## src/rtl/tmds_period_sequencer.sv

```systemverilog
// HDMI video-period framing for the TMDS encoders: delays raw timing and pixels by a fixed
// lookahead and inserts the video preamble and leading guard band before each active run.
module tmds_period_sequencer #(
    parameter int PRE_LEN  = 8,
    parameter int GB_LEN   = 2,
    parameter int MIN_CTRL = 4,
    parameter int DATA_W   = 24
) (
    input  logic              pixclk,
    input  logic              reset,
    input  logic              enable,
    input  logic              hsync_i,
    input  logic              vsync_i,
    input  logic              blank_i,
    input  logic [DATA_W-1:0] pixel_i,
    output logic              hsync_o,
    output logic              vsync_o,
    output logic              de_o,
    output logic [DATA_W-1:0] pixel_o,
    output logic [1:0]        mode_o,
    output logic [3:0]        ctl_o,
    output logic              short_ctrl_err
);

    localparam int LEAD = PRE_LEN + GB_LEN + 1;
    localparam logic [3:0] PRE_LAST = 4'(PRE_LEN - 1);
    localparam logic [3:0] GB_LAST  = 4'(GB_LEN - 1);
    localparam logic [3:0] MIN_CNT  = 4'(MIN_CTRL);

    typedef enum logic [1:0] {
        ST_CTRL     = 2'd0,
        ST_PREAMBLE = 2'd1,
        ST_GUARD    = 2'd2,
        ST_VIDEO    = 2'd3
    } state_e;

    typedef struct packed {
        logic              hsync;
        logic              vsync;
        logic              de;
        logic [DATA_W-1:0] pixel;
    } tap_t;

    tap_t   line_q [LEAD];
    state_e state_q;
    logic [3:0] phase_q;
    logic [3:0] ctrl_cnt_q;
    logic [3:0] ctrl_cnt_d;
    logic       blank_q;
    logic       err_q;
    logic [3:0] ctl_q;
    logic       rise;
    logic       de_next;
    logic       start_pre;
    logic       skip;

    // NOTE: the delay line is reset like any other state so outputs read zero until fresh input arrives.
    always_ff @(posedge pixclk or posedge reset) begin
        if (reset) begin
            for (int i = 0; i < LEAD; i++) line_q[i] <= '0;
        end else begin
            line_q[0] <= '{hsync: hsync_i, vsync: vsync_i, de: blank_i, pixel: pixel_i};
            for (int i = 1; i < LEAD; i++) line_q[i] <= line_q[i-1];
        end
    end

    // ctrl_cnt_d counts control cycles up to and including the current output cycle.
    always_comb begin
        ctrl_cnt_d = 4'd0;
        if (state_q == ST_CTRL) ctrl_cnt_d = (ctrl_cnt_q == 4'hF) ? 4'hF : ctrl_cnt_q + 4'd1;
    end

    assign rise      = blank_i & ~blank_q;
    assign de_next   = line_q[LEAD-2].de;
    assign start_pre = enable & rise & (state_q == ST_CTRL) & (ctrl_cnt_d >= MIN_CNT);
    assign skip      = enable & rise & ~start_pre;

    always_ff @(posedge pixclk or posedge reset) begin
        if (reset) begin
            state_q    <= ST_CTRL;
            phase_q    <= 4'd0;
            ctrl_cnt_q <= 4'd0;
            blank_q    <= 1'b0;
            err_q      <= 1'b0;
            ctl_q      <= 4'd0;
        end else begin
            blank_q    <= blank_i;
            ctrl_cnt_q <= ctrl_cnt_d;
            err_q      <= skip;
            ctl_q      <= 4'd0;
            case (state_q)
                ST_PREAMBLE: begin
                    if (phase_q == PRE_LAST) begin
                        state_q <= ST_GUARD;
                        phase_q <= 4'd0;
                    end else begin
                        phase_q <= phase_q + 4'd1;
                        ctl_q   <= 4'b0001;
                    end
                end
                ST_GUARD: begin
                    if (phase_q == GB_LAST) begin
                        state_q <= ST_VIDEO;
                        phase_q <= 4'd0;
                    end else begin
                        phase_q <= phase_q + 4'd1;
                    end
                end
                default: begin
                    // Outside a framed sequence the mode simply follows the delayed data enable.
                    if (start_pre) begin
                        state_q <= ST_PREAMBLE;
                        phase_q <= 4'd0;
                        ctl_q   <= 4'b0001;
                    end else begin
                        state_q <= de_next ? ST_VIDEO : ST_CTRL;
                    end
                end
            endcase
        end
    end

    assign hsync_o        = line_q[LEAD-1].hsync;
    assign vsync_o        = line_q[LEAD-1].vsync;
    assign de_o           = line_q[LEAD-1].de;
    assign pixel_o        = line_q[LEAD-1].pixel;
    assign mode_o         = state_q;
    assign ctl_o          = ctl_q;
    assign short_ctrl_err = err_q;

endmodule

```

## config.mk

```make
export PLATFORM = asap7
export DESIGN_NAME = tmds_period_sequencer
export DESIGN_NICKNAME = d
export VERILOG_FILES = /design/src/rtl/tmds_period_sequencer.sv
export SDC_FILE = /design/constraint.sdc
export NUM_CORES = 1
export LEC_CHECK = 0
export ABC_CLOCK_PERIOD_IN_PS = 1270
export CAP_MARGIN = 15
export CORE_MARGIN = 1.2
export CORE_UTILIZATION = 54
export CORNER = BC
export CTS_CLUSTER_DIAMETER = 40
export DETAILED_ROUTE_END_ITERATION = 12
export DONT_BUFFER_PORTS = 1
export GPL_TIMING_DRIVEN = 0
export PLACE_DENSITY_LB_ADDON = 0.08
export SLEW_MARGIN = 20
export SYNTH_ARGS = -nofsm -noshare
export SYNTH_HDL_FRONTEND = slang
export SYNTH_SLANG_ARGS = --single-unit
```

## constraint.sdc

```tcl
# times in ps, capacitances in fF
create_clock -name pixclk -period 1270 [get_ports pixclk]
set_clock_uncertainty 15 [all_clocks]
set_input_delay 254 -clock pixclk [delete_from_list [all_inputs] [get_ports pixclk]]
set_output_delay 254 -clock pixclk [all_outputs]
set_load 5 [all_outputs]
```

## asap7_excerpts/config.mk

```make
# From asap7/config.mk (excerpt)
# A value set with ?= is a default, which the design's own settings replace.
export DONT_USE_CELLS          = *x1p*_ASAP7* *xp*_ASAP7*
export DONT_USE_CELLS          += SDF* ICG*
export IO_PLACER_H             ?= M4
export IO_PLACER_V             ?= M5
export MIN_ROUTING_LAYER       ?= M2
export MIN_CLK_ROUTING_LAYER   ?= M4
export MAX_ROUTING_LAYER       ?= M7
```

## asap7_excerpts/tech.lef

```lef
# From asap7/lef/asap7_tech_1x_201209.lef (excerpt)
LAYER M2
  TYPE ROUTING ;
  DIRECTION HORIZONTAL ;
  WIDTH 0.018 ;
  PITCH 0.045 0.036 ;
END M2
LAYER M3
  TYPE ROUTING ;
  DIRECTION VERTICAL ;
  PITCH 0.036 ;
  WIDTH 0.018 ;
END M3
LAYER M4
  TYPE ROUTING ;
  DIRECTION HORIZONTAL ;
  PITCH 0.048 ;
  WIDTH 0.024 ;
END M4
LAYER M5
  TYPE ROUTING ;
  DIRECTION VERTICAL ;
  PITCH 0.048 ;
  WIDTH 0.024 ;
END M5
LAYER M6
  TYPE ROUTING ;
  DIRECTION HORIZONTAL ;
  PITCH 0.064 ;
  WIDTH 0.032 ;
END M6
LAYER M7
  TYPE ROUTING ;
  DIRECTION VERTICAL ;
  PITCH 0.064 ;
  WIDTH 0.032 ;
  TYPE ROUTING ;
  DIRECTION VERTICAL ;
END M7
# From asap7/lef/asap7sc7p5t_28_R_1x_220121a.lef (excerpt)
SITE asap7sc7p5t
  CLASS CORE ;
  SIZE 0.054 BY 0.270 ;
END asap7sc7p5t
```

## asap7_excerpts/setRC.tcl

```tcl
# From asap7/setRC.tcl (excerpt)
# kohm/um and fF/um, for estimates until the routed wires are extracted.
set_layer_rc -layer M2 -resistance 4.62311E-02 -capacitance 1.84542E-01
set_layer_rc -layer M3 -resistance 3.63251E-02 -capacitance 1.53955E-01
set_layer_rc -layer M4 -resistance 2.03083E-02 -capacitance 1.89434E-01
set_layer_rc -layer M5 -resistance 1.93005E-02 -capacitance 1.71593E-01
set_layer_rc -layer M6 -resistance 1.18619E-02 -capacitance 1.76146E-01
set_layer_rc -layer M7 -resistance 1.25311E-02 -capacitance 1.47030E-01
set_wire_rc -signal -resistance 3.23151E-02 -capacitance 1.73323E-01
set_wire_rc -clock -resistance 5.13971E-02 -capacitance 1.44549E-01
```

## asap7_excerpts/cells.lib

```liberty
/* Parts of the Liberty data used for synthesis and timing (excerpt, values as in the source).
   Cells: for some kinds of gate, the type with the most total area after synthesis (run 1). It also
   covers part of the worst setup path after synthesis (run 1). Some of that path's arcs have their
   delay table, with only the index points near the path's slews and loads. Where several tables fit
   an arc's edges, the slowest sets its delay; tables that set no delay on this path are left out.
   The other tables are samples, cut to their first index points. All files have the units and
   conditions of the first. Other cells, attributes and tables are omitted. */
/* asap7/lib/NLDM/asap7sc7p5t_AO_RVT_FF_nldm_211120.lib.gz */
library (asap7sc7p5t_AO_RVT_FF_nldm_211120) {
  delay_model : table_lookup;
  capacitive_load_unit (1,ff);
  leakage_power_unit : "1pW";
  time_unit : "1ps";
  voltage_unit : "1V";
  input_threshold_pct_fall : 50;
  input_threshold_pct_rise : 50;
  nom_temperature : 0;
  nom_voltage : 0.77;
  output_threshold_pct_fall : 50;
  output_threshold_pct_rise : 50;
  slew_lower_threshold_pct_fall : 10;
  slew_lower_threshold_pct_rise : 10;
  slew_upper_threshold_pct_fall : 90;
  slew_upper_threshold_pct_rise : 90;
  operating_conditions (PVT_0P77V_0C) {
    process : 1;
    temperature : 0;
    voltage : 0.77;
  }
  lu_table_template (delay_template_7x7_x1) {
    variable_1 : input_net_transition;
    variable_2 : total_output_net_capacitance;
  }
  cell (AOI21x1_ASAP7_75t_R) {
    area : 0.11664;
    pin (Y) {
      direction : output;
      function : "(!A1 * !B) + (!A2 * !B)";
      max_capacitance : 23.04;
      timing () {
        related_pin : "B";
        timing_sense : negative_unate;
        timing_type : combinational;
        when : "(A1 * !A2)";
        cell_rise (delay_template_7x7_x1) {
          index_1 ("5, 10, 20");
          index_2 ("0.36, 0.72, 1.44");
          values ( \
            "6.58224, 7.57425, 9.47029", \
            "8.05003, 9.04459, 10.9626", \
            "10.1169, 11.4443, 13.8547" \
          );
        }
      }
    }
    pin (A1) {
      direction : input;
      capacitance : 1.23979;
    }
    pin (A2) {
      direction : input;
      capacitance : 1.08977;
    }
    pin (B) {
      direction : input;
      capacitance : 1.24162;
    }
  }
}
/* asap7/lib/NLDM/asap7sc7p5t_INVBUF_RVT_FF_nldm_220122.lib.gz */
library (asap7sc7p5t_INVBUF_RVT_FF_nldm_211120) {
  cell (BUFx2_ASAP7_75t_R) {
    area : 0.0729;
    leakage_power () {
      value : 86.9786;
    }
    pin (Y) {
      direction : output;
      function : "A";
      max_capacitance : 92.16;
    }
    pin (A) {
      direction : input;
      capacitance : 0.577042;
    }
  }
  cell (INVx1_ASAP7_75t_R) {
    area : 0.04374;
    leakage_power () {
      value : 32.6162;
    }
    pin (Y) {
      direction : output;
      function : "!A";
      max_capacitance : 46.08;
    }
    pin (A) {
      direction : input;
      capacitance : 0.683716;
    }
  }
}
/* asap7/lib/NLDM/asap7sc7p5t_OA_RVT_FF_nldm_211120.lib.gz */
library (asap7sc7p5t_OA_RVT_FF_nldm_211120) {
  lu_table_template (delay_template_7x7_x1) {
    variable_1 : input_net_transition;
    variable_2 : total_output_net_capacitance;
  }
  cell (OA211x2_ASAP7_75t_R) {
    area : 0.11664;
    pin (Y) {
      direction : output;
      function : "(A1 * B * C) + (A2 * B * C)";
      max_capacitance : 92.16;
      timing () {
        related_pin : "C";
        timing_sense : positive_unate;
        timing_type : combinational;
        when : "(A1 * A2 * B)";
        cell_fall (delay_template_7x7_x1) {
          index_1 ("10, 20");
          index_2 ("1.44, 2.88");
          values ( \
            "28.6706, 31.5883", \
            "31.9513, 34.8739" \
          );
        }
      }
    }
    pin (A1) {
      direction : input;
      capacitance : 0.541166;
    }
    pin (A2) {
      direction : input;
      capacitance : 0.570419;
    }
    pin (B) {
      direction : input;
      capacitance : 0.437017;
    }
    pin (C) {
      direction : input;
      capacitance : 0.447261;
    }
  }
  cell (OAI21x1_ASAP7_75t_R) {
    area : 0.11664;
    leakage_power () {
      value : 91.5746;
    }
    pin (Y) {
      direction : output;
      function : "(!A1 * !A2) + (!B)";
      max_capacitance : 46.08;
    }
    pin (A1) {
      direction : input;
      capacitance : 1.23921;
    }
    pin (A2) {
      direction : input;
      capacitance : 1.07892;
    }
    pin (B) {
      direction : input;
      capacitance : 1.37889;
    }
  }
}
/* asap7/lib/NLDM/asap7sc7p5t_SIMPLE_RVT_FF_nldm_211120.lib.gz */
library (asap7sc7p5t_SIMPLE_RVT_FF_nldm_250407) {
  lu_table_template (delay_template_7x7) {
    variable_1 : input_net_transition;
    variable_2 : total_output_net_capacitance;
  }
  cell (AND3x1_ASAP7_75t_R) {
    area : 0.08748;
    cell_leakage_power : 64.4823;
    leakage_power () {
      value : 64.4823;
    }
    pin (Y) {
      direction : output;
      function : "(A * B * C)";
      max_capacitance : 46.08;
    }
    pin (A) {
      direction : input;
      capacitance : 0.653322;
    }
    pin (B) {
      direction : input;
      capacitance : 0.612447;
    }
    pin (C) {
      direction : input;
      capacitance : 0.645417;
    }
  }
  cell (NAND2x1_ASAP7_75t_R) {
    area : 0.08748;
    pin (Y) {
      direction : output;
      function : "(!A) + (!B)";
      max_capacitance : 46.08;
      timing () {
        related_pin : "A";
        timing_sense : negative_unate;
        timing_type : combinational;
        cell_fall (delay_template_7x7) {
          index_1 ("5, 10");
          index_2 ("0.72, 1.44");
          values ( \
            "5.66927, 7.16922", \
            "6.52672, 8.19198" \
          );
        }
      }
    }
    pin (A) {
      direction : input;
      capacitance : 1.07898;
    }
    pin (B) {
      direction : input;
      capacitance : 1.08055;
    }
  }
  cell (OR4x2_ASAP7_75t_R) {
    area : 0.11664;
    pin (Y) {
      direction : output;
      function : "(A) + (B) + (C) + (D)";
      max_capacitance : 92.16;
      timing () {
        related_pin : "D";
        timing_sense : positive_unate;
        timing_type : combinational;
        cell_fall (delay_template_7x7) {
          index_1 ("5, 10");
          index_2 ("1.44, 2.88, 5.76");
          values ( \
            "31.6042, 34.883, 40.1276", \
            "32.4115, 35.6892, 40.9294" \
          );
        }
      }
    }
    pin (A) {
      direction : input;
      capacitance : 0.656953;
    }
    pin (B) {
      direction : input;
      capacitance : 0.61397;
    }
    pin (C) {
      direction : input;
      capacitance : 0.611683;
    }
    pin (D) {
      direction : input;
      capacitance : 0.629715;
    }
  }
}
/* asap7/lib/NLDM/asap7sc7p5t_SEQ_RVT_FF_nldm_220123.lib */
library (asap7sc7p5t_SEQ_RVT_FF_nldm_220123) {
  power_lut_template (passive_power_template_7x1) {
    variable_1 : input_transition_time;
  }
  cell (DFFASRHQNx1_ASAP7_75t_R) {
    area : 0.37908;
    leakage_power () {
      value : 190.671;
    }
    pin (QN) {
      direction : output;
      function : "IQN";
      max_capacitance : 46.08;
    }
    pin (CLK) {
      direction : input;
      capacitance : 0.503152;
      internal_power () {
        when : "(!D * !RESETN * !SETN * !QN)";
        rise_power (passive_power_template_7x1) {
          index_1 ("5, 10");
          values ( \
            "0.3345, 0.32966" \
          );
        }
      }
    }
    pin (D) {
      direction : input;
      capacitance : 0.623429;
    }
    pin (RESETN) {
      direction : input;
      capacitance : 0.802909;
    }
    pin (SETN) {
      direction : input;
      capacitance : 1.16446;
    }
    ff (IQN,IQNN) {
      clear : "!SETN";
      clocked_on : "CLK";
      next_state : "!D";
      preset : "!RESETN";
    }
  }
}
```

== Cells and area after synthesis (run 1), for the excerpt's cell types ==
Instances and area
  DFFASRHQNx1: number 309, area of all instances 117.136 µm²
  INVx1: number 310, area of all instances 13.559 µm²
  BUFx2: number 29, area of all instances 2.114 µm²
  AND3x1: number 6, area of all instances 0.525 µm²
  OAI21x1: number 4, area of all instances 0.467 µm²
  NAND2x1: number 5, area of all instances 0.437 µm²
  AOI21x1: number 3, area of all instances 0.350 µm²
  OA211x2: number 3, area of all instances 0.350 µm²
  OR4x2: number 1, area of all instances 0.117 µm²
  types not in the excerpt (18): number 28, area of all instances 2.770 µm²
  total: number 698, area of all instances 137.825 µm²

== Cell delays on the worst setup path before layout (run 1) ==
Ideal clock, no wire load.
Start of the path
  path kind: input to register
  arrival at the input port: 254.0 ps
Arc by arc
  NAND2x1: timing arc A to Y, edges rise to fall, input transition 0.0 ps, fanout 1, output load 0.63 fF, arc delay 4.6 ps
  OR4x2: timing arc D to Y, edges fall to fall, input transition 5.0 ps, fanout 6, output load 4.37 fF, arc delay 37.6 ps
  OA211x2: timing arc C to Y, edges fall to fall, input transition 19.8 ps, fanout 1, output load 1.24 fF, arc delay 31.5 ps
  AOI21x1: timing arc B to Y, edges fall to rise, input transition 10.8 ps, fanout 1, output load 0.62 fF, arc delay 9.0 ps
End of the path
  arrival: 336.7 ps
  required time: 1240.0 ps
  setup slack: 903.3 ps

==> results of run 1 <==
## stage by stage
stage          std cells  area [um2]  util, %
3_5_place_dp        1130         157     62.8
5_1_grt             1187         165     66.3
4_1_cts             1187         165     66.3
2_1_floorplan       1008         151        -
6_report            1187         165     66.3
3_3_place_gp        1124         155     62.0
## worst paths after layout
path / to / start / slack [ps] / cells past startpoint
setup / recovery: mode_o[1] / mode_o[1] / 835 / 2
hold / removal: line_q[108] / line_q[135] / 12 / 1
setup reg to reg: mode_o[0] / ctrl_cnt_q[2] / 1056 / 4
hold reg to reg: line_q[108] / line_q[135] / 12 / 1
max in group asynchronous: line_q[278] / reset / 852 / 7
min in group asynchronous: hsync_o / reset / 167 / 1
## cells in the final DEF (no fill, tap or decap), drive strengths merged
cell type  instances
BUF               93
TIEHI            309
AOI21              3
OR3                6
OA211              3
AO21               2
INV              311
OR5                1
NOR2               2
AOI211             1
AND2               2
DFFASRHQN        309
OA21               2
OAI21              4
XNOR2              1
TIELO              3
NOR3               1
OR4                3
OR2                1
AND3               6
NAND2              6
AND4               2
## cells by family after synthesis
kind of cell	after synthesis
other	2
flip-flops	309
AO/OA/AOI/OAI	15
XOR/XNOR	1
AND/OR/NAND/NOR	30
buffers and inverters	341
## worst reg2reg max path: stages (launching register included)
cell and delay, ps:
DFFASRHQNx1 56, OA211x2 39, OR4x2 41, OA211x2 38, AOI21x1 9
## report_power, final
part           internal (mW)  switching [mW]  total [mW]
combinational         0.0230          0.0505      0.0735
sequential             0.315          0.0103       0.326
clock                  0.168           0.114       0.282
## flip-flops by register name, summed over array words and instances, names as in the netlist, 2 cells and up
signal and count:
line_q 268, pixel_o 24, ctrl_cnt_q 4, phase_q 4, mode_o 2
## per-layer routing
metal | share of wire (%) | vias up
M7 | 0 | -
M6 | 0 | 0
M5 | 4.3 | 0
M4 | 9.7 | 55
M3 | 56 | 181
M2 | 30 | 3066
M1 | - | 2207
## area by class of cell
class | instances | area [um2]
tie cells | 312 | 13.6
multi-input cells | 46 | 4.78
well taps | 116 | 3.38
inverters | 311 | 13.6
fillers | 1169 | 84.1
clock buffers | 57 | 8.60
flip-flops and latches | 309 | 117
repair buffers | 6 | 1.92
plain buffers | 30 | 2.20
==> metrics.md, run 1 <==
| Metric | Value |
|---|---|
| Status | `complete, no violations` |
| M3 usage | `9.85%` |
| # setup viols final | `0` |
| Mapped cell area | `138 um2` |
| Floorplan core area | `249 um2` |
| # IOs | `64` |
| GRT Overall Usage | `4.45%` |
| Hold Crit Class | `reg2reg` |
| CTS tree | `built` |
| Synth warn | `1` |
| Share of post-route cells with drive strength above 1 | `10.1%` |
| Setup Slack @ Placement | `805 ps` |
| Top-count cell post-synth | `INVx1` |
| Synth cell count leaders | `INVx1 (310), DFFASRHQNx1 (309), BUFx2 (29), AND3x1 (6), NAND2x1 (5)` |
| Worst hold slack | `12.5 ps` |
| Die height | `18.4 um` |
| Grt M2 use | `8.05%` |
| Worst setup margin | `835 ps` |
| Cell Pwr Density | `4120 nW/um2` |
| Total negative slack | `0 ps` |
| Detailed router's first-iteration violation count | `98` |
| GP Congestion | `0.505` |
| Distinct cells, synth | `27` |
| Adder-cell area share of the yosys netlist | `0%` |
| Vias/cell | `4.64` |
| Slowest cell delay on critical path | `39 ps` |
| VDD IR max | `0.00190 V` |
| Reg clk slew, reported paths | `12 ps` |
| M4 wire len | `111 um` |
| Grt peak-use layer | `M3` |
| Crit Path Max Fanout | `7` |
| Worst-skew pair later-pin latency | `68 ps` |
| Worst Tran Pin Value | `70.1 ps` |
| Worst Path Arrival | `166 ps` |
| Leakage | `56.0 nW` |
| First-pass GRT wire length | `2060 um` |
| Mean Syn Cell Area | `0.197 um2` |
| CTS root buf | `BUFx4` |
| Complex-gate fraction of the synthesized area | `1.25%` |
| Top cell type's share of synthesized area | `85.0%` |
| H-tree Lvls | `2` |
| CTS resizes | `0` |
| NumNets Final | `1080` |
| Crit start category | `flop` |
| Die ar. | `338 um2` |
| Vias in the first global route | `4986` |
| Setup crit end kind | `output port` |
| Relative slew slack | `78.1%` |
| CTS sink cnt | `309` |
| Share of flip-flops with an asynchronous set or reset | `100%` |
| TritonRoute pass-1 iters | `3` |
| Fmax | `2300 MHz` |
| DP HPWL | `795 um` |
| CP Cell Sequence | `BUFx2, INVx1` |
| Largest family of logic cells by synthesized area | `buffers and inverters` |
| Row count | `58` |
| Syn Inst Count | `698` |
| Area grow syn2layout | `20.0%` |
| XOR/XNOR Fraction of Synth Area | `0.116%` |
| Drt total wl | `1140 um` |
| Ant diodes | `0` |
| Simple-gate portion of the synthesized area | `2.11%` |
| Yosys reg bits | `309` |
| Slew Viols, Final | `0` |
| Number of vias in the routed layout | `5509` |
| M3 routed WL | `640 um` |
| Max capacitance violation total | `0` |
| Total grt overflow | `0` |
| Initial core utilization | `55.2%` |
| Max stage delay cell, worst path | `DFFASRHQNx1` |
| PortBufs | `0` |
| Hold_buf cts | `0` |
| Cell taking the most area after synthesis | `DFFASRHQNx1` |
| CP bufs+invs | `2` |
| Clk buf depth | `3` |
| Post-synthesis sequential area ratio | `85.0%` |
| RSZ-0062 raised after global routing | `false` |
| Crit Path Class | `reg2out` |
| Min cycle time layout | `435 ps` |
| Largest cells by area after synthesis | `DFFASRHQNx1 (85%), INVx1 (9.8%), BUFx2 (1.5%)` |
| Final Hold Viols | `0` |
| Num CTS Buffers | `34` |
| DRT M2 WL | `340 um` |
| Remaining antenna violation count | `0` |
| Ys flop type | `DFFASRHQNx1` |
| Die X | `18.4 um` |
| Post-CTS Setup Bufs | `0` |
| Largest net degree at the start of global routing | `54` |
| WP data required | `1001 ps` |
| M4 Track Usage GR | `2.33%` |
| Wire per inst | `0.962 um` |
| Delay-heaviest family, CP | `buffers and inverters` |
| Total Power | `0.681 mW` |
| Final worst path period share | `34.2%` |
| DRC viols | `0` |
(Power assumes the default switching activity.)
==> inputs of run 2 (changes only) <==
--- a/config.mk
+++ b/config.mk
@@ -5,7 +5,7 @@
 export SDC_FILE = /design/constraint.sdc
 export NUM_CORES = 1
 export LEC_CHECK = 0
-export ABC_CLOCK_PERIOD_IN_PS = 1270
+export ABC_CLOCK_PERIOD_IN_PS = 350
 export CAP_MARGIN = 15
 export CORE_MARGIN = 1.2
 export CORE_UTILIZATION = 54
==> constraint.sdc (replaced) <==
# times in ps, capacitances in fF
create_clock -name pixclk -period 350 [get_ports pixclk]
set_clock_uncertainty 15 [all_clocks]
set_input_delay 70 -clock pixclk [delete_from_list [all_inputs] [get_ports pixclk]]
set_output_delay 70 -clock pixclk [all_outputs]
set_load 5 [all_outputs]
==> run 2 against run 1 <==
Compared with the run above: sequential power rose to 3.6 times the previous value; via count increased by 6.0%; register-to-register slack worse by 920 ps; combinational power rose to 3.9 times the previous value; design area is 3.2% higher; worst setup slack worse by 730 ps; global-route usage increased by 0.43 points; largest cell class unchanged; count of clock-buffer cells in the layout down 1; worst hold slack got worse by 5.3 ps; clock power increased to 3.8 times the previous value.
==> metrics.md, run 2 (same netlist as run 1, synthesis figures left out) <==
| Metric | Value |
|---|---|
| Wire per inst | `0.994 um (+3.4%)` |
| DRT M2 WL | `388 um (+14%)` |
| Internal | `1.88 mW (+270%)` |
| Slew Viols, Final | `0 (unchanged)` |
| Worst Tran Pin Value | `148 ps (+77.8 ps)` |
| GRT Overall Usage | `4.88% (+0.43 points)` |
| Vias in the first global route | `5428 (+8.9%)` |
| Reg clk slew, reported paths | `13 ps (about the same)` |
| Sw power | `0.650 mW (+270%)` |
| # setup viols final | `0 (unchanged)` |
| Sw frac | `25.7% (+0.12 points)` |
| # IOs | `64 (unchanged)` |
| Die X | `18.4 um (unchanged)` |
| Clk buf depth | `3 (unchanged)` |
| Max stage delay cell, worst path | `DFFASRHQNx1` |
| Crit Path Class | `reg2out` |
| CTS root buf | `BUFx4` |
| PortBufs | `0 (unchanged)` |
| Clock share of power | `42.0% (+0.6 points)` |
| Logic gate share of total power | `11.2% (+0.4 points)` |
| M4 wire len | `113 um (+1.8%)` |
| Ant diodes | `0 (unchanged)` |
| Final Hold Viols | `0 (unchanged)` |
| Status | `complete, no violations` |
| Remaining antenna violation count | `0 (unchanged)` |
| Post-CTS Setup Bufs | `0 (unchanged)` |
| Initial core utilization | `55.2% (unchanged)` |
| Hold Crit Class | `in2reg` |
| Detailed router's first-iteration violation count | `163 (+66%)` |
| Die ar. | `338 um2 (unchanged)` |
| CP bufs+invs | `2 (unchanged)` |
| TritonRoute pass-1 iters | `4 (+1)` |
| Drt total wl | `1260 um (+11%)` |
| Final Util | `68.4% (+2.2 points)` |
| Part of the power in registers | `46.8% (-1.0 points)` |
| DP HPWL | `757 um (-4.8%)` |
| CP Cell Sequence | `BUFx2, INVx1` |
| Num CTS Buffers | `34 (unchanged)` |
| Cell Pwr Density | `14800 nW/um2 (+260%)` |
| Slowest cell delay on critical path | `39 ps (about the same)` |
| Leakage | `58.9 nW (+5.1%)` |
| DRC viols | `0 (unchanged)` |
| Max capacitance violation total | `0 (unchanged)` |
| Setup crit end kind | `output port` |
| Total grt overflow | `0 (unchanged)` |
| GP Congestion | `0.499 (-1.3%)` |
| Delay-heaviest family, CP | `buffers and inverters` |
| Crit Path Max Fanout | `7 (unchanged)` |
| Total negative slack | `0 ps (unchanged)` |
| CTS sink cnt | `309 (unchanged)` |
| Worst Path Arrival | `164 ps (-2 ps)` |
| Fmax | `4010 MHz` |
| Crit start category | `flop` |
| Die height | `18.4 um (unchanged)` |
| Number of vias in the routed layout | `5837 (+6.0%)` |
| Floorplan core area | `249 um2 (unchanged)` |
| RSZ-0062 raised after global routing | `false` |
| Largest net degree at the start of global routing | `113 (+110%)` |
| Final worst path period share | `71.2%` |
| Row count | `58 (unchanged)` |
| Vias/cell | `4.60 (-0.89%)` |
| M3 routed WL | `704 um (+10%)` |
| Area grow syn2layout | `23.8%` |
| Most frequent cells in the layout | `INVx1 (309), DFFASRHQNx1 (309), TIEHIx1 (309)` |
| Max reg flops | `268 (unchanged)` |
| VDD IR max | `0.00853 V (+350%)` |
| Share of post-route cells with drive strength above 1 | `16.5% (+6.4 points)` |
| Relative slew slack | `53.8% (-24 points)` |
| Worst-skew pair later-pin latency | `68 ps (about the same)` |
| WP data required | `265 ps (-736 ps)` |
| First-pass GRT wire length | `2280 um (+11%)` |
| H-tree Lvls | `2 (unchanged)` |
| NumNets Final | `1160 (+7.4%)` |
| CTS tree | `built` |
| Top reg by flops | `line_q` |
| Min cycle time layout | `249 ps` |
[run 2: cell count changes in the layout (fill, tap and decap cells not counted)]
cell and delta:
INVx3 +2, BUFx8 +3, BUFx16f -4, INVx8 +1, BUFx2 +80
[run 2: final cells by class]
type | count | area [um2]
plain buffers | 30 | 2.20
clock buffers | 56 | 8.84
clock inverters | 3 | 0.219
fillers | 1198 | 78.8
inverters | 311 | 13.7
multi-input cells | 46 | 4.78
flip-flops and latches | 309 | 117
well taps | 116 | 3.38
tie cells | 312 | 13.6
repair buffers | 86 | 6.77
[run 2: per-stage QoR]
stage	worst slack [ps]	area (um2)	hold slack, ps	instances	power (mW)
2_1_floorplan	74.3	151	15.8	1008	1.44
3_5_place_dp	136	156	16.1	1126	1.46
6_report	101	171	7.15	1269	2.53
5_1_grt	92.2	171	3.49	1269	2.61
3_3_place_gp	10.3	155	15.9	1124	1.46
4_1_cts	98.0	171	3.21	1268	2.54
[run 2: path summary, 6_finish.rpt]
path / startpoint / endpoint / slack, ps / depth (start not counted)
setup reg to reg: ctrl_cnt_q[1] / mode_o[0] / 137 / 4
setup / recovery: mode_o[1] / mode_o[1] / 101 / 2
hold / removal: blank_i / ctl_o[0] / 7 / 3
hold reg to reg: line_q[182] / line_q[155] / 12 / 1
min in group asynchronous: reset / pixel_o[17] / 10 / 3
max in group asynchronous: reset / line_q[253] / 140 / 5
[run 2: what timing repair did]
action	4_1_cts	5_1_grt
hold buffers	83	1
endpoints found under the hold margin	121	10
resized for setup	0	0
[run 2: power by group through the flow]
| stage | Clock [mW] | Combinational, mW | Sequential, mW |
|---|---|---|---|
| 2_1_floorplan | 0 | 0.235 | 1.21 |
| 3_5_place_dp | 0 | 0.260 | 1.20 |
| 3_3_place_gp | 0 | 0.245 | 1.21 |
| 4_1_cts | 1.08 | 0.281 | 1.18 |
| 6_report | 1.06 | 0.284 | 1.18 |
| 5_1_grt | 1.12 | 0.300 | 1.19 |
[run 2: layer usage]
layer	track usage, %	part of all wire, %	vias up
M7	0	0	-
M6	0	0	0
M5	1.76	4.4	0
M4	2.13	9.0	63
M3	11.0	56	213
M2	9.11	31	3192
M1	-	-	2369
[run 2: worst min-delay path, cell delays in order]
cell     delay (ps)
NAND2x1           4
OR4x2            17
NAND2x1           8
==> inputs of run 3 (changes only) <==
--- a/config.mk
+++ b/config.mk
@@ -5,7 +5,8 @@
 export SDC_FILE = /design/constraint.sdc
 export NUM_CORES = 1
 export LEC_CHECK = 0
-export ABC_CLOCK_PERIOD_IN_PS = 350
+export ABC_AREA = 1
+export ABC_CLOCK_PERIOD_IN_PS = 252
 export CAP_MARGIN = 15
 export CORE_MARGIN = 1.2
 export CORE_UTILIZATION = 54
==> constraint.sdc (replaced) <==
# times in ps, capacitances in fF
create_clock -name pixclk -period 252 [get_ports pixclk]
set_clock_uncertainty 15 [all_clocks]
set_input_delay 50.4 -clock pixclk [delete_from_list [all_inputs] [get_ports pixclk]]
set_output_delay 50.4 -clock pixclk [all_outputs]
set_load 5 [all_outputs]
==> run 3 against run 2 <==
Compared with the run above: the flow now finishes with violations (hold timing); sequential power up 42%; global-route usage up 0.46 points; critical path depth down 1; wire length up 6.5%; via count up 5.3%; combinational power up 44%; die area up 0.16%; non-clock buffer count up 53; utilization up 1.5 points; worst hold slack worse by 7.3 ps; count of clock-buffer cells in the layout down 3; area after synthesis up 0.18%; largest cell class unchanged; highest routed layer unchanged.
==> metrics.md, run 3 <==
| Metric | Value |
|---|---|
| Total negative slack | `0 ps (unchanged)` |
| Area grow syn2layout | `26.4%` |
| Leakage | `60.9 nW (+3.4%)` |
| Floorplan core area | `249 um2 (unchanged)` |
| Internal | `2.57 mW (+37%)` |
| H-tree Lvls | `2 (unchanged)` |
| Synth cell count leaders | `DFFASRHQNx1 (309), INVx1 (309), BUFx2 (27), OAI21x1 (9), AOI21x1 (6)` |
| GRT Overall Usage | `5.35% (+0.46 points)` |
| Sw frac | `26.3% (+0.63 points)` |
| CP bufs+invs | `1 (-1)` |
| Clock share of power | `40.4% (-1.6 points)` |
| Final worst path period share | `89.7%` |
| Reg clk slew, reported paths | `12 ps (about the same)` |
| Cell taking the most area after synthesis | `DFFASRHQNx1` |
| # IOs | `64 (unchanged)` |
| Die height | `18.4 um (about the same)` |
| Relative slew slack | `24.2% (-30 points)` |
| Final Util | `69.9% (+1.5 points)` |
| Max reg flops | `268 (unchanged)` |
| Largest net degree at the start of global routing | `112 (-0.88%)` |
| Row count | `58 (unchanged)` |
| First-pass GRT wire length | `2510 um (+10%)` |
| Final Hold Viols | `1 (+1)` |
| Max capacitance violation total | `0 (unchanged)` |
| Setup crit end kind | `output port` |
| Inst Count DP | `1122 (-0.36%)` |
| Ys flop type | `DFFASRHQNx1` |
| Drt total wl | `1340 um (+6.5%)` |
| Failing checks | `hold timing` |
| WP data required | `187 ps (-78 ps)` |
| VDD IR max | `0.00924 V (+8.4%)` |
| Largest cells by area after synthesis | `DFFASRHQNx1 (85%), INVx1 (9.8%), BUFx2 (1.4%)` |
| Max stage delay cell, worst path | `DFFASRHQNx1` |
| Mean Syn Cell Area | `0.199 um2 (+0.76%)` |
| Delay-heaviest family, CP | `flip-flops` |
| Die X | `18.4 um (about the same)` |
| PortBufs | `0 (unchanged)` |
| Vias in the first global route | `6162 (+14%)` |
| Vias/cell | `4.67 (+1.5%)` |
| Total grt overflow | `0 (unchanged)` |
| TritonRoute pass-1 iters | `4 (unchanged)` |
| RSZ-0062 raised after global routing | `false` |
| Remaining antenna violation count | `0 (unchanged)` |
| Final std cells w/o fill | `1317 (+3.8%)` |
| Worst hold slack | `-0.117 ps (-7.27 ps)` |
| NumNets Final | `1212 (+4.5%)` |
| GP Congestion | `0.509 (+2.1%)` |
| FF/Latch Area | `117 um2 (unchanged)` |
| Post-synthesis sequential area ratio | `84.8% (-0.15 points)` |
| Logic gate share of total power | `11.7% (+0.5 points)` |
| Die ar. | `338 um2 (+0.16%)` |
| Top reg by flops | `line_q` |
| Num CTS Buffers | `34 (unchanged)` |
| Mapped cell area | `138 um2 (+0.18%)` |
| DRC viols | `0 (unchanged)` |
| Slowest cell delay on critical path | `71 ps (+33 ps)` |
| CP Cell Sequence | `INVx6` |
| CTS root buf | `BUFx4` |
| Number of vias in the routed layout | `6146 (+5.3%)` |
| Sw power | `0.919 mW (+41%)` |
| Clk buf depth | `3 (unchanged)` |
| Worst-skew pair later-pin latency | `68 ps (about the same)` |
| Worst Path Arrival | `161 ps (-3 ps)` |
| Syn Inst Count | `694 (-0.57%)` |
| Worst Tran Pin Value | `243 ps (+94.8 ps)` |
| Fmax | `4420 MHz` |
| Crit Path Max Fanout | `6 (-1)` |
| Share of flip-flops with an asynchronous set or reset | `100% (unchanged)` |
| Wire per inst | `1.02 um (+2.6%)` |
| Area of the multi-input gates | `5.10 um2 (+6.7%)` |
| Top cell type's share of synthesized area | `84.8% (-0.15 points)` |
| Slew Viols, Final | `0 (unchanged)` |
| Share of post-route cells with drive strength above 1 | `20.1% (+3.6 points)` |
| CTS tree | `built` |
| Crit start category | `flop` |
| Status | `complete, but fails checks` |
| Number of fill cells | `1131 (-5.6%)` |
| Initial core utilization | `55.3% (+0.099 points)` |
| Synth warn | `1 (unchanged)` |
| Cell Pwr Density | `20000 nW/um2 (+35%)` |
| Distinct cells, synth | `22 (-19%)` |
| Yosys reg bits | `309 (unchanged)` |
| Most frequent cells in the layout | `DFFASRHQNx1 (309), TIEHIx1 (309), INVx1 (308)` |
| Crit Path Class | `reg2out` |
| Hold Crit Class | `in2async` |
| CTS sink cnt | `309 (unchanged)` |
| DP HPWL | `746 um (-1.5%)` |
| # setup viols final | `0 (unchanged)` |
| Ant diodes | `0 (unchanged)` |
| Min cycle time layout | `226 ps` |
| Part of the power in registers | `47.9% (+1.1 points)` |
| Detailed router's first-iteration violation count | `154 (-5.5%)` |
run 3: cell type report:
cell class	instances	share of cell area, %
Buffer	27	1.13
Sequential cell	309	67.1
Multi-Input combinational cell	44	2.92
Inverter	312	7.96
Clock inverter	2	0.100
Tap cell	116	1.94
Tie cell	312	7.82
Clock buffer	53	4.71
Timing Repair Buffer	142	6.28
run 3: repair_timing:
action                                 in CTS  in global routing
hold buffers                              140                  0
endpoints found under the hold margin     124                  0
setup buffers                               0                  0
run 3: worst paths after layout:
path                       slack [ps]  cells after the start         from             end
setup reg to reg                   63                      5    mode_o[1]      phase_q[3]
hold reg to reg                    13                      1  line_q[131]     line_q[104]
max in group asynchronous         143                      4        reset     line_q[238]
hold / removal                   -0.1                      4        reset     line_q[177]
min in group pixclk                10                      4       enable  short_ctrl_err
setup / recovery                   26                      1    mode_o[0]       mode_o[0]
run 3: through the flow:
step / area (um2) / power [mW] / setup slack, ps
finish: 174 / 3.49 / 25.9
global route: 174 / 3.60 / 19.3
CTS: 174 / 3.50 / 25.2
detailed placement: 156 / 2.06 / 67.5
global placement: 155 / 2.04 / 11.6
floorplan: 152 / 2.03 / 45.2
run 3: cells by family after synthesis:
group	synth area share, %
compound gates	1.87
xor+xnor	0.465
buf+inv	11.4
flops	84.8
other cells	0.0634
simple gates	1.36
run 3: routing by layer:
layer  share of wire (%)  global-route usage [%]  wire, um
M2                    31                    10.2       416
M3                    56                    11.9       755
M4                   8.9                    2.32       120
M5                   3.8                    1.77        51
M6                     0                       0         0
M7                     0                       0         0
run 3: power groups by stage:
stage / clock network (mW) / logic [mW] / registers [mW]
finish: 1.41 / 0.409 / 1.67
global route: 1.49 / 0.434 / 1.68
CTS: 1.43 / 0.407 / 1.67
detailed placement: 0 / 0.359 / 1.70
global placement: 0 / 0.340 / 1.70
floorplan: 0 / 0.329 / 1.70
